**src/rtl/seg7_pkg.sv**
```systemverilog
// seg7_pkg: shared types and segment table for the 7-segment scan reader.
// The SEG7_BLANK_EN build option makes all-off segments read back as a blank code.
package seg7_pkg;

    typedef logic [0:6] seg_t;

    localparam seg_t SEG_DIGIT [0:9] = '{
        7'b1111110,
        7'b0110000,
        7'b1101101,
        7'b1111001,
        7'b0110011,
        7'b1011011,
        7'b1011111,
        7'b1110000,
        7'b1111111,
        7'b1111011
    };

    localparam logic [3:0] CODE_ERR   = 4'hF;
    localparam logic [3:0] CODE_BLANK = 4'hA;

    typedef enum logic {
        COLLECT,
        PENDING
    } state_t;

endpackage

```
**src/rtl/seg7_pattern_to_bcd.sv**
```systemverilog
// seg7_pattern_to_bcd: exact-match inverse of the 0-9 segment table.
// SEG7_BLANK_EN defined: 0000000 reads as CODE_BLANK instead of an error.
module seg7_pattern_to_bcd
    import seg7_pkg::*;
(
    input  logic [0:6] pattern,
    output logic [3:0] code,
    output logic       err
);

    always_comb begin
        code = CODE_ERR;
        err  = 1'b1;
        for (int i = 0; i < 10; i++) begin
            if (pattern == SEG_DIGIT[i]) begin
                code = 4'(i);
                err  = 1'b0;
            end
        end
`ifdef SEG7_BLANK_EN
        if (pattern == 7'b0000000) begin
            code = CODE_BLANK;
            err  = 1'b0;
        end
`else
`endif
    end

endmodule

```
**src/rtl/seg7_scan_reader.sv**
```systemverilog
// seg7_scan_reader: recovers BCD frames from a multiplexed 7-segment bus.
// Optional SEG7_BLANK_EN (see seg7_pattern_to_bcd) accepts blank positions.
module seg7_scan_reader
    import seg7_pkg::*;
#(
    parameter int N_DIGITS      = 4,
    parameter int STABLE_CYCLES = 3
) (
    input  logic                    clk,
    input  logic                    rst,
    input  logic [0:6]              segs,
    input  logic [N_DIGITS-1:0]     digit_sel,
    output logic [4*N_DIGITS-1:0]   frame_digits,
    output logic [N_DIGITS-1:0]     frame_err,
    output logic                    frame_valid,
    input  logic                    frame_ready,
    output logic                    overrun
);

    localparam int CW = $clog2(STABLE_CYCLES + 1);
    localparam logic [CW-1:0] S_CNT = CW'(STABLE_CYCLES);

    seg_t                  segs_q;
    seg_t                  prev_segs;
    logic [N_DIGITS-1:0]   sel_q;
    logic [N_DIGITS-1:0]   prev_sel;
    logic [CW-1:0]         cnt;
    logic [CW-1:0]         cnt_next;
    logic [N_DIGITS-1:0]   seen;
    logic [4*N_DIGITS-1:0] dig_q;
    logic [N_DIGITS-1:0]   derr_q;

    logic       qual;
    logic       same;
    logic       capture;
    logic [3:0] code;
    logic       code_err;
    logic       seen_full;

    state_t state_q;
    state_t state_d;
    logic   load;
    logic   clr_seen;
    logic   set_ovr;
    logic   valid_d;
    logic   hs;

    seg7_pattern_to_bcd u_dec (
        .pattern (segs_q),
        .code    (code),
        .err     (code_err)
    );

    assign qual = (sel_q != '0) && ((sel_q & (sel_q - 1'b1)) == '0);
    assign same = (sel_q == prev_sel) && (segs_q == prev_segs);

    always_comb begin
        cnt_next = '0;
        if (qual) begin
            if (same && cnt != '0)
                cnt_next = (cnt == S_CNT) ? cnt : cnt + 1'b1;
            else
                cnt_next = CW'(1);
        end
    end

    // fire only on the edge the count first reaches the threshold
    assign capture   = qual && (cnt_next == S_CNT) && !(same && cnt == S_CNT);
    assign seen_full = &seen;
    assign hs        = frame_valid && frame_ready;

    always_comb begin
        state_d  = state_q;
        load     = 1'b0;
        clr_seen = 1'b0;
        set_ovr  = 1'b0;
        valid_d  = frame_valid;
        case (state_q)
            COLLECT: begin
                if (seen_full) begin
                    load     = 1'b1;
                    clr_seen = 1'b1;
                    valid_d  = 1'b1;
                    state_d  = PENDING;
                end
            end
            PENDING: begin
                if (hs && seen_full) begin
                    load     = 1'b1;
                    clr_seen = 1'b1;
                end else if (hs) begin
                    valid_d  = 1'b0;
                    state_d  = COLLECT;
                end else if (seen_full) begin
                    set_ovr  = 1'b1;
                    clr_seen = 1'b1;
                end
            end
            default: state_d = COLLECT;
        endcase
    end

    always_ff @(posedge clk) begin
        if (rst) begin
            segs_q    <= '0;
            sel_q     <= '0;
            prev_segs <= '0;
            prev_sel  <= '0;
            cnt       <= '0;
        end else begin
            segs_q    <= segs;
            sel_q     <= digit_sel;
            prev_segs <= segs_q;
            prev_sel  <= sel_q;
            cnt       <= cnt_next;
        end
    end

    always_ff @(posedge clk) begin
        if (rst) begin
            dig_q  <= '0;
            derr_q <= '0;
            seen   <= '0;
        end else begin
            seen <= (clr_seen ? '0 : seen) | (capture ? sel_q : '0);
            for (int k = 0; k < N_DIGITS; k++) begin
                if (capture && sel_q[k]) begin
                    dig_q[4*k +: 4] <= code;
                    derr_q[k]       <= code_err;
                end
            end
        end
    end

    always_ff @(posedge clk) begin
        if (rst) begin
            state_q      <= COLLECT;
            frame_digits <= '0;
            frame_err    <= '0;
            frame_valid  <= 1'b0;
            overrun      <= 1'b0;
        end else begin
            state_q     <= state_d;
            frame_valid <= valid_d;
            if (set_ovr)
                overrun <= 1'b1;
            if (load) begin
                frame_digits <= dig_q;
                frame_err    <= derr_q;
            end
        end
    end

endmodule

```
**config.mk**
```make
export PLATFORM = asap7
export DESIGN_NAME = seg7_scan_reader
export DESIGN_NICKNAME = d
export VERILOG_FILES = /design/src/rtl/seg7_pkg.sv /design/src/rtl/seg7_pattern_to_bcd.sv /design/src/rtl/seg7_scan_reader.sv
export SDC_FILE = /design/constraint.sdc
export NUM_CORES = 1
export LEC_CHECK = 0
export BUFFER_PORTS_ARGS = -buffer_cell BUFx2_ASAP7_75t_R
export CORE_UTILIZATION = 64
export CORNER = WC
export CTS_CLUSTER_DIAMETER = 30
export DETAILED_ROUTE_END_ITERATION = 6
export PLACE_DENSITY = 0.95
export SYNTH_ARGS = -nofsm -noshare
export SYNTH_HDL_FRONTEND = slang
export SYNTH_SLANG_ARGS = --single-unit
```
**constraint.sdc**
```tcl
# times in ps, capacitances in fF
create_clock -name clk -period 930 [get_ports clk]
set_clock_uncertainty 5 [all_clocks]
set_input_delay 93 -clock clk [delete_from_list [all_inputs] [get_ports clk]]
set_output_delay 93 -clock clk [all_outputs]
set_load 2 [all_outputs]
```
==> results of run 1 <==
power by group:
group	total, µW	internal (µW)	switching, µW
Sequential	73.6	71.4	1.94
Combinational	8.92	4.23	4.25
Clock	51.1	27.7	23.4
Total	134	103	29.6
sequential cells by signal, indices dropped and copies added (netlist names), 7 cells and up:
name / cells
dig_q: 16
frame_digits: 16
prev_segs: 7
segs_q: 7
synthesized netlist by cell type (all sizes together):
cell | n | area share
AND2 | 22 | 0.039
AND3 | 10 | 0.018
AND4 | 3 | 0.0065
AND5 | 2 | 0.0047
AO21 | 11 | 0.020
AO211 | 2 | 0.0095
AO22 | 2 | 0.0053
AO221 | 1 | 0.0030
AOI21 | 6 | 0.014
AOI211 | 13 | 0.046
BUF | 50 | 0.085
DFFHQN | 71 | 0.42
INV | 51 | 0.046
NAND2 | 23 | 0.042
NOR2 | 18 | 0.032
OA21 | 14 | 0.029
OA211 | 29 | 0.069
OR2 | 5 | 0.0089
OR3 | 12 | 0.022
OR4 | 6 | 0.012
OR5 | 8 | 0.019
XNOR2 | 13 | 0.043
XOR2 | 2 | 0.0065
worst register-to-register path, delay by kind of cell (launching register included):
family	cells	stage delay, ps
AO/OA/AOI/OAI	1	31
XOR/XNOR	1	75
flip-flops	1	142
AND/OR/NAND/NOR	3	188
layer usage:
metal,vias up,global-route usage,wire (µm),part of all wire
M6,0,0,0,0
M3,157,0.163,349,0.51
M4,19,0.0346,71,0.10
M2,1515,0.165,252,0.37
M7,-,0,0,0
M1,1214,-,-,-
M5,0,0.0252,16,0.023
cell usage in the layout (no fill, tap or decap), drive strengths merged, types with 3 or more instances in the layout:
master   n
AND2    22
AND3    10
AND4     3
AO21    11
AOI21    6
AOI211  13
BUF     54
DFFHQN  71
INV     51
NAND2   23
NOR2    18
OA21    14
OA211   29
OR2      5
OR3     12
OR4      6
OR5      8
XNOR2   13
metrics by stage:
| stage | util | std cells |
|---|---|---|
| after global placement | 0.658 | 426 |
| after CTS | 0.683 | 442 |
| after global routing | 0.683 | 442 |
| final | 0.683 | 442 |
| after detailed placement | 0.658 | 426 |
| after floorplan | - | 374 |
final timing paths:
path,startpoint,endpoint,depth (start not counted)
worst max-delay path,segs_q[2],dig_q[0],5
worst min-delay path,digit_sel[0],sel_q[0],2
worst max register to register,segs_q[2],dig_q[0],5
worst min register to register,dig_q[10],dig_q[10],1
logic make-up after synthesis:
group | after synthesis
and+or+nand+nor | 109
DFF | 71
AOI/OAI and AO/OA | 78
buffers and inverters | 101
xor gates and xnor gates | 15
final cells by class:
cell class,instances,area [µm²]
clock buffers,16,1.88
fillers,363,24.0
inverters,51,2.25
multi-input cells,202,22.1
flip-flops and latches,71,20.7
well taps,64,1.87
repair buffers,38,2.77
==> flow_summary.json, run 1 <==
{
  "status": "complete, no violations",
  "synth-compound-area-share": 0.196,
  "cp_cell_sequence": "XNOR2x2 > AND4x1 > NAND2x1 > NOR2x1 > AOI211x1",
  "clk_latency_ps": 96,
  "grt_max_degree": 33,
  "fmax_mhz": 2150,
  "fin_tns_setup_ps": 0,
  "rsz0062_at_grt": "false",
  "syn_nets": 388,
  "cp-end-kind": "flop",
  "layout_min_cycle_time_ps": 466,
  "yosysWarnings": 1,
  "timing.hold.ws_ps": 12.3,
  "placed_cell_area_um2": 49.7,
  "port_buffers": 35,
  "holdBufCountCts": 0,
  "finalInstanceArea_um2": 51.6,
  "slowest_stage": "DFFHQNx1",
  "die_w_um": 10.8,
  "synth-xor-area-share": 0.0494,
  "crit_arrival_ps": 530,
  "synth_fa_ha_area_frac": 0,
  "synth_seq_cells": 71,
  "ctsHtreeMaxLevel": 3,
  "cts-root-buf": "BUFx2",
  "dr.pass1.iters": 4,
  "n_antenna_cell": 0,
  "layout_worst_path_cycle_share": 0.501,
  "syn_area_per_cell_um2": 0.132,
  "tightest_slew_ps": 201,
  "chipHeight_um": 10.8,
  "critPathLaunchType": "flop",
  "path_buf_inv": 0,
  "cts_tree": "done",
  "wl_per_cell_um": 1.56,
  "first_global_vias": 2759,
  "netlist_area_um2": 49.3,
  "synth_cell_type_count": 33,
  "setup_slack_ps": 464,
  "hold_class": "in -> reg",
  "core_area_um2": 75.6,
  "p_leak_uw": 0.645,
  "syn_inst": 374,
  "design.die.area_um2": 116,
  "power.total_uw": 134,
  "power_density_nw_per_um2": 2590,
  "postCtsSetupRepairBufs": 0,
  "slew_headroom": 0.372,
  "vias": 2905,
  "ctsLongestPathBuffers": 2,
  "route.detailed.drc": 0,
  "postRouteAntennaNets": 0,
  "critical_path.max_fanout": 13,
  "start_util": 0.652,
  "drtIter0Drc": 100,
  "clk_pin_slew_worst_paths_ps": 53,
  "avgViaCountPerCell": 6.57,
  "routed_wl_um": 689,
  "gp_congestion": 0.515,
  "grt_pass1_wl_mm": 1.18,
  "cp.required_ps": 994,
  "pre_cts_slack_ps": 445,
  "crit_type": "reg -> reg",
  "slew_viol_final": 0,
  "area_delta_synth_final_pct": 4.67,
  "setup_viol_count_final": 0,
  "synthSimpleGateAreaFrac": 0.204,
  "cts.sinks": 71,
  "drive_gt1_frac": 0.384,
  "cts_buffers": 9,
  "finalHoldViolations": 0,
  "io_pins": 36,
  "critPathMaxStageDelay_ps": 142,
  "fin_nets": 387,
  "ir_drop_mv": 1.08,
  "rows": 32,
  "track_usage": 0.0794,
  "synth_comb_area_leader": "simple AND/OR/NAND/NOR gates",
  "rrSetupSlack_ps": 464,
  "cts_resized": 0,
  "gr-total-overflow": 0,
  "cpLargestDelayFamily": "simple AND/OR/NAND/NOR gates",
  "maxCapViolations": 0,
  "place_hpwl_um": 528,
  "synth_seq_area_share": 0.420
}
No activity file was read; power rests on OpenSTA's default activity.
==> inputs of run 2 (changes only) <==
--- a/config.mk
+++ b/config.mk
@@ -6,11 +6,11 @@
 export NUM_CORES = 1
 export LEC_CHECK = 0
 export BUFFER_PORTS_ARGS = -buffer_cell BUFx2_ASAP7_75t_R
-export CORE_UTILIZATION = 64
+export CORE_UTILIZATION = 59
 export CORNER = WC
 export CTS_CLUSTER_DIAMETER = 30
 export DETAILED_ROUTE_END_ITERATION = 6
-export PLACE_DENSITY = 0.95
+export PLACE_DENSITY = 0.93
 export SYNTH_ARGS = -nofsm -noshare
 export SYNTH_HDL_FRONTEND = slang
 export SYNTH_SLANG_ARGS = --single-unit
==> constraint.sdc (replaced) <==
# times in ps, capacitances in fF
create_clock -name clk -period 450 [get_ports clk]
set_clock_uncertainty 5 [all_clocks]
set_input_delay 45 -clock clk [delete_from_list [all_inputs] [get_ports clk]]
set_output_delay 45 -clock clk [all_outputs]
set_load 2 [all_outputs]
==> run 2 against run 1 <==
Sequential share of layout area down 1.8 points. Sequential power up 110%. Fmax up 7.3%. Die area up 6.9%. Combinational power rose to 2.6 times the previous value. Clock-buffer cell count down 3. Via count up 5.2%. Wire length up 6.4%. Critical endpoint is now seen[0]. Largest power group unchanged. Highest routed layer unchanged.
==> flow_summary.json, run 2 (same netlist as run 1, synthesis figures left out) <==
{
  "status": "complete, no violations",
  "chipHeight_um": 11.1,
  "rsz0062_at_grt": "false",
  "slowest_stage": "DFFHQNx2",
  "crit_type": "reg -> reg",
  "grt_pass1_wl_mm": 1.24,
  "finalHoldViolations": 0,
  "setup_viol_count_final": 0,
  "fin_nets": 421,
  "fmax_mhz": 2300,
  "start_util": 0.610,
  "critPathLaunchType": "flop",
  "drive_gt1_frac": 0.439,
  "clk_latency_ps": 98,
  "r2r_end": "seen[0]",
  "grt_max_degree": 44,
  "ctsHtreeMaxLevel": 3,
  "cts_tree": "done",
  "fin_tns_setup_ps": 0,
  "track_usage": 0.0778,
  "postRouteAntennaNets": 0,
  "dp_cells": 437,
  "fin_cells": 476,
  "path_common_cell": "AND3x1",
  "wl_per_cell_um": 1.54,
  "avgViaCountPerCell": 6.42,
  "place_hpwl_um": 545,
  "min_from": "frame_ready",
  "n_antenna_cell": 0,
  "slew_headroom": 0.279,
  "use_m2": 0.148,
  "power_density_nw_per_um2": 5060,
  "globalRoutem3Util": 0.169,
  "layout_min_cycle_time_ps": 434,
  "grt_busiest_layer": "M3",
  "cpLargestDelayFamily": "simple AND/OR/NAND/NOR gates",
  "port_buffers": 35,
  "ctsLongestPathBuffers": 2,
  "cp_cell_sequence": "BUFx2 > XNOR2x2 > AND3x1 > AND3x1 > AND3x1 > OA21x2",
  "critPathMaxStageDelay_ps": 134,
  "critical_path.max_fanout": 8,
  "cp.required_ps": 521,
  "io_pins": 36,
  "cts_buffers": 9,
  "use_m4": 0.0304,
  "path_buf_inv": 1,
  "mostFrequentLayoutCells": "BUFx2, DFFHQNx1, INVx1",
  "die_w_um": 11.1,
  "slew_viol_final": 0,
  "min_path_cells": 4,
  "design.die.area_um2": 124,
  "ir_drop_mv": 1.53,
  "area_delta_synth_final_pct": 9.67,
  "power.total_uw": 274,
  "gp_congestion": 0.556,
  "crit_arrival_ps": 505,
  "core_area_um2": 80.8,
  "hold_class": "in -> reg",
  "cp-end-kind": "flop",
  "final_common_cell": "BUFx2",
  "p_leak_uw": 0.679,
  "dr.pass1.iters": 4,
  "rrSetupSlack_ps": 16,
  "routed_wl_um": 733,
  "worstSetupPathDepth": 6,
  "route.detailed.drc": 0,
  "drtIter0Drc": 110,
  "vias": 3056,
  "tightest_slew_ps": 231,
  "rows": 33,
  "first_global_vias": 2905,
  "layout_worst_path_cycle_share": 0.965,
  "rr_worst_depth": 6,
  "hold_path_end": "state_q",
  "gr-total-overflow": 0,
  "cts-root-buf": "BUFx2",
  "worstReg2RegStart": "sel_q[2]",
  "largestRegisters": "dig_q x16, frame_digits x16",
  "cts.sinks": 71,
  "clk_pin_slew_worst_paths_ps": 54,
  "maxCapViolations": 0
}
run 2: worst reg2reg max path: stages, from the launching register on:
cell      delay, ps
DFFHQNx2        134
BUFx2            48
XNOR2x2          43
AND3x1           36
AND3x1           55
AND3x1           53
OA21x2           38
run 2: stage by stage:
stage	area [µm²]	util	worst slack [ps]	hold slack [ps]
2_1_floorplan	49.3	-	52.1	49.6
3_3_place_gp	50.5	0.624	31.7	75.3
3_5_place_dp	50.5	0.624	19.4	75.6
4_1_cts	53.8	0.666	3.06	6.28
5_1_grt	54.1	0.669	0.397	0.183
6_report	54.1	0.669	15.8	9.29
run 2: repair_timing:
| action | CTS | global route |
|---|---|---|
| setup buffers | 0 | 2 |
| gates resized for setup | 0 | 3 |
| endpoints found under the hold margin | 12 | 0 |
| hold buffers | 23 | 0 |
| endpoints found under the setup margin | 0 | 15 |
run 2: worst max path at each step:
stage	startpoint	endpoint	slack, ps
after floorplan	sel_q[2]	dig_q[7]	52
after global placement	sel_q[1]	dig_q[2]	32
after detailed placement	sel_q[1]	dig_q[13]	19
after CTS	sel_q[1]	dig_q[1]	3
after global routing	sel_q[1]	dig_q[5]	0.4
final	sel_q[2]	seen[0]	16
run 2: cell type report:
type	instances	area, µm²
repair buffers	72	5.28
inverters	51	2.25
well taps	66	1.92
fillers	384	26.8
clock buffers	13	1.62
clock inverters	1	0.0729
flip-flops and latches	71	20.7
multi-input cells	202	22.2
run 2: power breakdown:
group          switching (µW)  internal (µW)
Combinational            11.3           11.6
Sequential               2.74            148
Clock                    48.3           51.5
Total                    62.3            211
run 2: routing by layer:
layer / part of all wire / wire [µm] / up-vias
M1: - / - / 1280
M2: 0.35 / 257 / 1602
M3: 0.53 / 385 / 148
M4: 0.094 / 69 / 26
M5: 0.029 / 21 / 0
M6: 0 / 0 / 0
M7: 0 / 0 / -
==> inputs of run 3 (changes only) <==
--- a/config.mk
+++ b/config.mk
@@ -5,12 +5,13 @@
 export SDC_FILE = /design/constraint.sdc
 export NUM_CORES = 1
 export LEC_CHECK = 0
+export ABC_AREA = 1
 export BUFFER_PORTS_ARGS = -buffer_cell BUFx2_ASAP7_75t_R
-export CORE_UTILIZATION = 59
+export CORE_UTILIZATION = 60
 export CORNER = WC
 export CTS_CLUSTER_DIAMETER = 30
 export DETAILED_ROUTE_END_ITERATION = 6
-export PLACE_DENSITY = 0.93
+export PLACE_DENSITY = 0.94
 export SYNTH_ARGS = -nofsm -noshare
 export SYNTH_HDL_FRONTEND = slang
 export SYNTH_SLANG_ARGS = --single-unit
==> run 3 against run 2 <==
Total power increased by 7.2%. Global-route usage decreased by 0.20 points. Non-clock buffer count increased by 8. Critical endpoint is now dig_q[3].
==> flow_summary.json, run 3 <==
{
  "status": "complete, no violations",
  "crit_arrival_ps": 507,
  "critPathLaunch": "segs_q[6]",
  "fmax_mhz": 2290,
  "dp_cells": 458,
  "ys.flop_type": "DFFHQNx1",
  "critPathLaunchType": "flop",
  "synth_seq_cells": 71,
  "place_hpwl_um": 511,
  "io_pins": 36,
  "cp_cell_sequence": "XOR2x2 > NOR2x2 > NAND2x2 > NOR3x2 > NAND3x2 > OAI21x1 > NOR2x2",
  "slowest_stage": "DFFHQNx1",
  "grt_pass1_wl_mm": 1.25,
  "slew_headroom": 0.524,
  "area_delta_synth_final_pct": 11.6,
  "postRouteAntennaNets": 0,
  "rsz0062_at_grt": "true",
  "design.die.area_um2": 130,
  "mostFrequentLayoutCells": "BUFx2, DFFHQNx1, INVx1",
  "synth_top_area_frac": 0.392,
  "power.total_uw": 294,
  "finalHoldViolations": 0,
  "nFillCells": 381,
  "cp-end-kind": "flop",
  "setup_viol_count_final": 0,
  "pre_cts_slack_ps": 15.6,
  "synthArstFlopShare": 0,
  "ctsHtreeMaxLevel": 3,
  "regArea_um2": 20.7,
  "rows": 34,
  "critPathMaxStageDelay_ps": 117,
  "layout_worst_path_cycle_share": 0.972,
  "wl_m3_um": 371,
  "swShare": 0.237,
  "port_buffers": 35,
  "cts-root-buf": "BUFx2",
  "cts_tree": "done",
  "dr.pass1.iters": 4,
  "drive_gt1_frac": 0.448,
  "gp_congestion": 0.516,
  "yosysWarnings": 1,
  "grt_max_degree": 41,
  "layout_min_cycle_time_ps": 437,
  "clk_pin_slew_worst_paths_ps": 60,
  "n_antenna_cell": 0,
  "routed_wl_um": 716,
  "synthTopCellsByArea": "DFFHQNx1, NOR2x2, NAND2x1, NOR2x1, INVx1",
  "ir_drop_mv": 2.12,
  "largestRegisters": "dig_q x16, frame_digits x16",
  "power_density_nw_per_um2": 4980,
  "cts.sinks": 71,
  "vias": 2853,
  "maxCapViolations": 0,
  "yosysMostFrequentCell": "DFFHQNx1",
  "multiInputGateArea_um2": 25.5,
  "cp.required_ps": 519,
  "synth_seq_area_share": 0.392,
  "pwr-share-seq": 0.513,
  "cts_buffers": 9,
  "clk_latency_ps": 97,
  "min_from": "rst",
  "synth_cell_type_count": 29,
  "slew_viol_final": 0,
  "setup_slack_ps": 12.8,
  "crit_type": "reg -> reg",
  "first_global_vias": 2915,
  "chipHeight_um": 11.4,
  "netlist_area_um2": 52.9,
  "die_w_um": 11.4,
  "fin_nets": 456,
  "ctsLongestPathBuffers": 2,
  "syn_area_per_cell_um2": 0.136,
  "path_common_cell": "NOR2x2",
  "route.detailed.drc": 0,
  "cell_internal_pwr_uw": 223,
  "critical_path.max_fanout": 11,
  "yosys.area.top_type": "DFFHQNx1",
  "switchingPower_uw": 69.5,
  "wl_m2_um": 270,
  "wl_per_cell_um": 1.39,
  "hold_class": "in -> reg",
  "p_clk_frac": 0.392,
  "route.m4.wl_um": 55,
  "gr-total-overflow": 0,
  "yosys-top-cells-count": "DFFHQNx1, INVx1, NAND2x1",
  "p_leak_uw": 0.777,
  "avgViaCountPerCell": 5.55,
  "drtIter0Drc": 88,
  "p_comb_frac": 0.094,
  "core_area_um2": 85.8,
  "final_common_cell": "BUFx2",
  "start_util": 0.616,
  "track_usage": 0.0758,
  "tightest_slew_ps": 152,
  "fin_cells": 514,
  "syn_inst": 390,
  "syn_nets": 404,
  "worstReg2RegStart": "segs_q[6]"
}
[run 3: changes by cell type after synthesis, sizes merged, moves of 11 or more]
cell,previous run,this run
AOI211,13,0
AND2,22,37
NOR2,18,59
INV,51,64
OR3,12,0
OA21,14,1
BUF,50,39
NAND2,23,41
OAI21,0,20
[run 3: timing repair]
action                                  in CTS  in global routing
endpoints found under the setup margin       0                 20
resized for setup                            0                  1
hold buffers                                24                  0
hold endpoints to repair                    12                  0
setup buffers                                0                 17
[run 3: path summary, 6_finish.rpt]
check,endpoint,slack [ps],cells after the start
hold / removal,dig_q[15],12,4
setup reg to reg,dig_q[3],13,7
hold reg to reg,prev_segs[1],93,1
setup / recovery,dig_q[3],13,7
[run 3: logic make-up (layout without fill, tap and decap cells)]
| family | after synthesis | count (layout) | share of synthesized area |
|---|---|---|---|
| flip-flops | 71 | 71 | 0.392 |
| AO/OA/AOI/OAI | 52 | 52 | 0.113 |
| XOR/XNOR | 13 | 13 | 0.0408 |
| buffers and inverters | 103 | 159 | 0.126 |
| AND/OR/NAND/NOR | 151 | 151 | 0.329 |
[run 3: final cells by class]
cell class	count	share of cell area
Timing Repair Buffer	80	0.101
Clock inverter	2	0.00297
Tap cell	68	0.0336
Multi-Input combinational cell	216	0.432
Inverter	64	0.0477
Sequential cell	71	0.351
Clock buffer	13	0.0314
[run 3: metrics by stage]
step | area, µm² | hold slack, ps | util | setup TNS (ps)
6_report | 59.0 | 12.5 | 0.688 | 0
5_1_grt | 59.0 | 5.52 | 0.688 | -22.2
4_1_cts | 57.7 | 10.5 | 0.673 | 0
3_5_place_dp | 53.9 | 77.0 | 0.629 | 0
3_3_place_gp | 53.9 | 76.7 | 0.629 | 0
2_1_floorplan | 52.9 | 50.9 | - | 0
[run 3: power by group through the flow]
stage          Combinational (µW)  Sequential [µW]  Clock, µW
3_5_place_dp                 23.2              157          0
6_report                     27.7              151        115
2_1_floorplan                21.9              156          0
5_1_grt                      29.0              151        122
4_1_cts                      26.0              151        116
3_3_place_gp                 22.8              157          0
[run 3: critical path: cells and delay by family, from the launching register on]
family | cells | cell delay (ps)
simple gates | 5 | 182
flops | 1 | 117
xor+xnor | 1 | 70
compound gates | 1 | 37
[run 3: metal layers]
layer / track usage / part of all wire
M6: 0 / 0
M7: 0 / 0
M4: 0.0303 / 0.077
M5: 0.0222 / 0.025
M2: 0.154 / 0.38
M3: 0.162 / 0.52
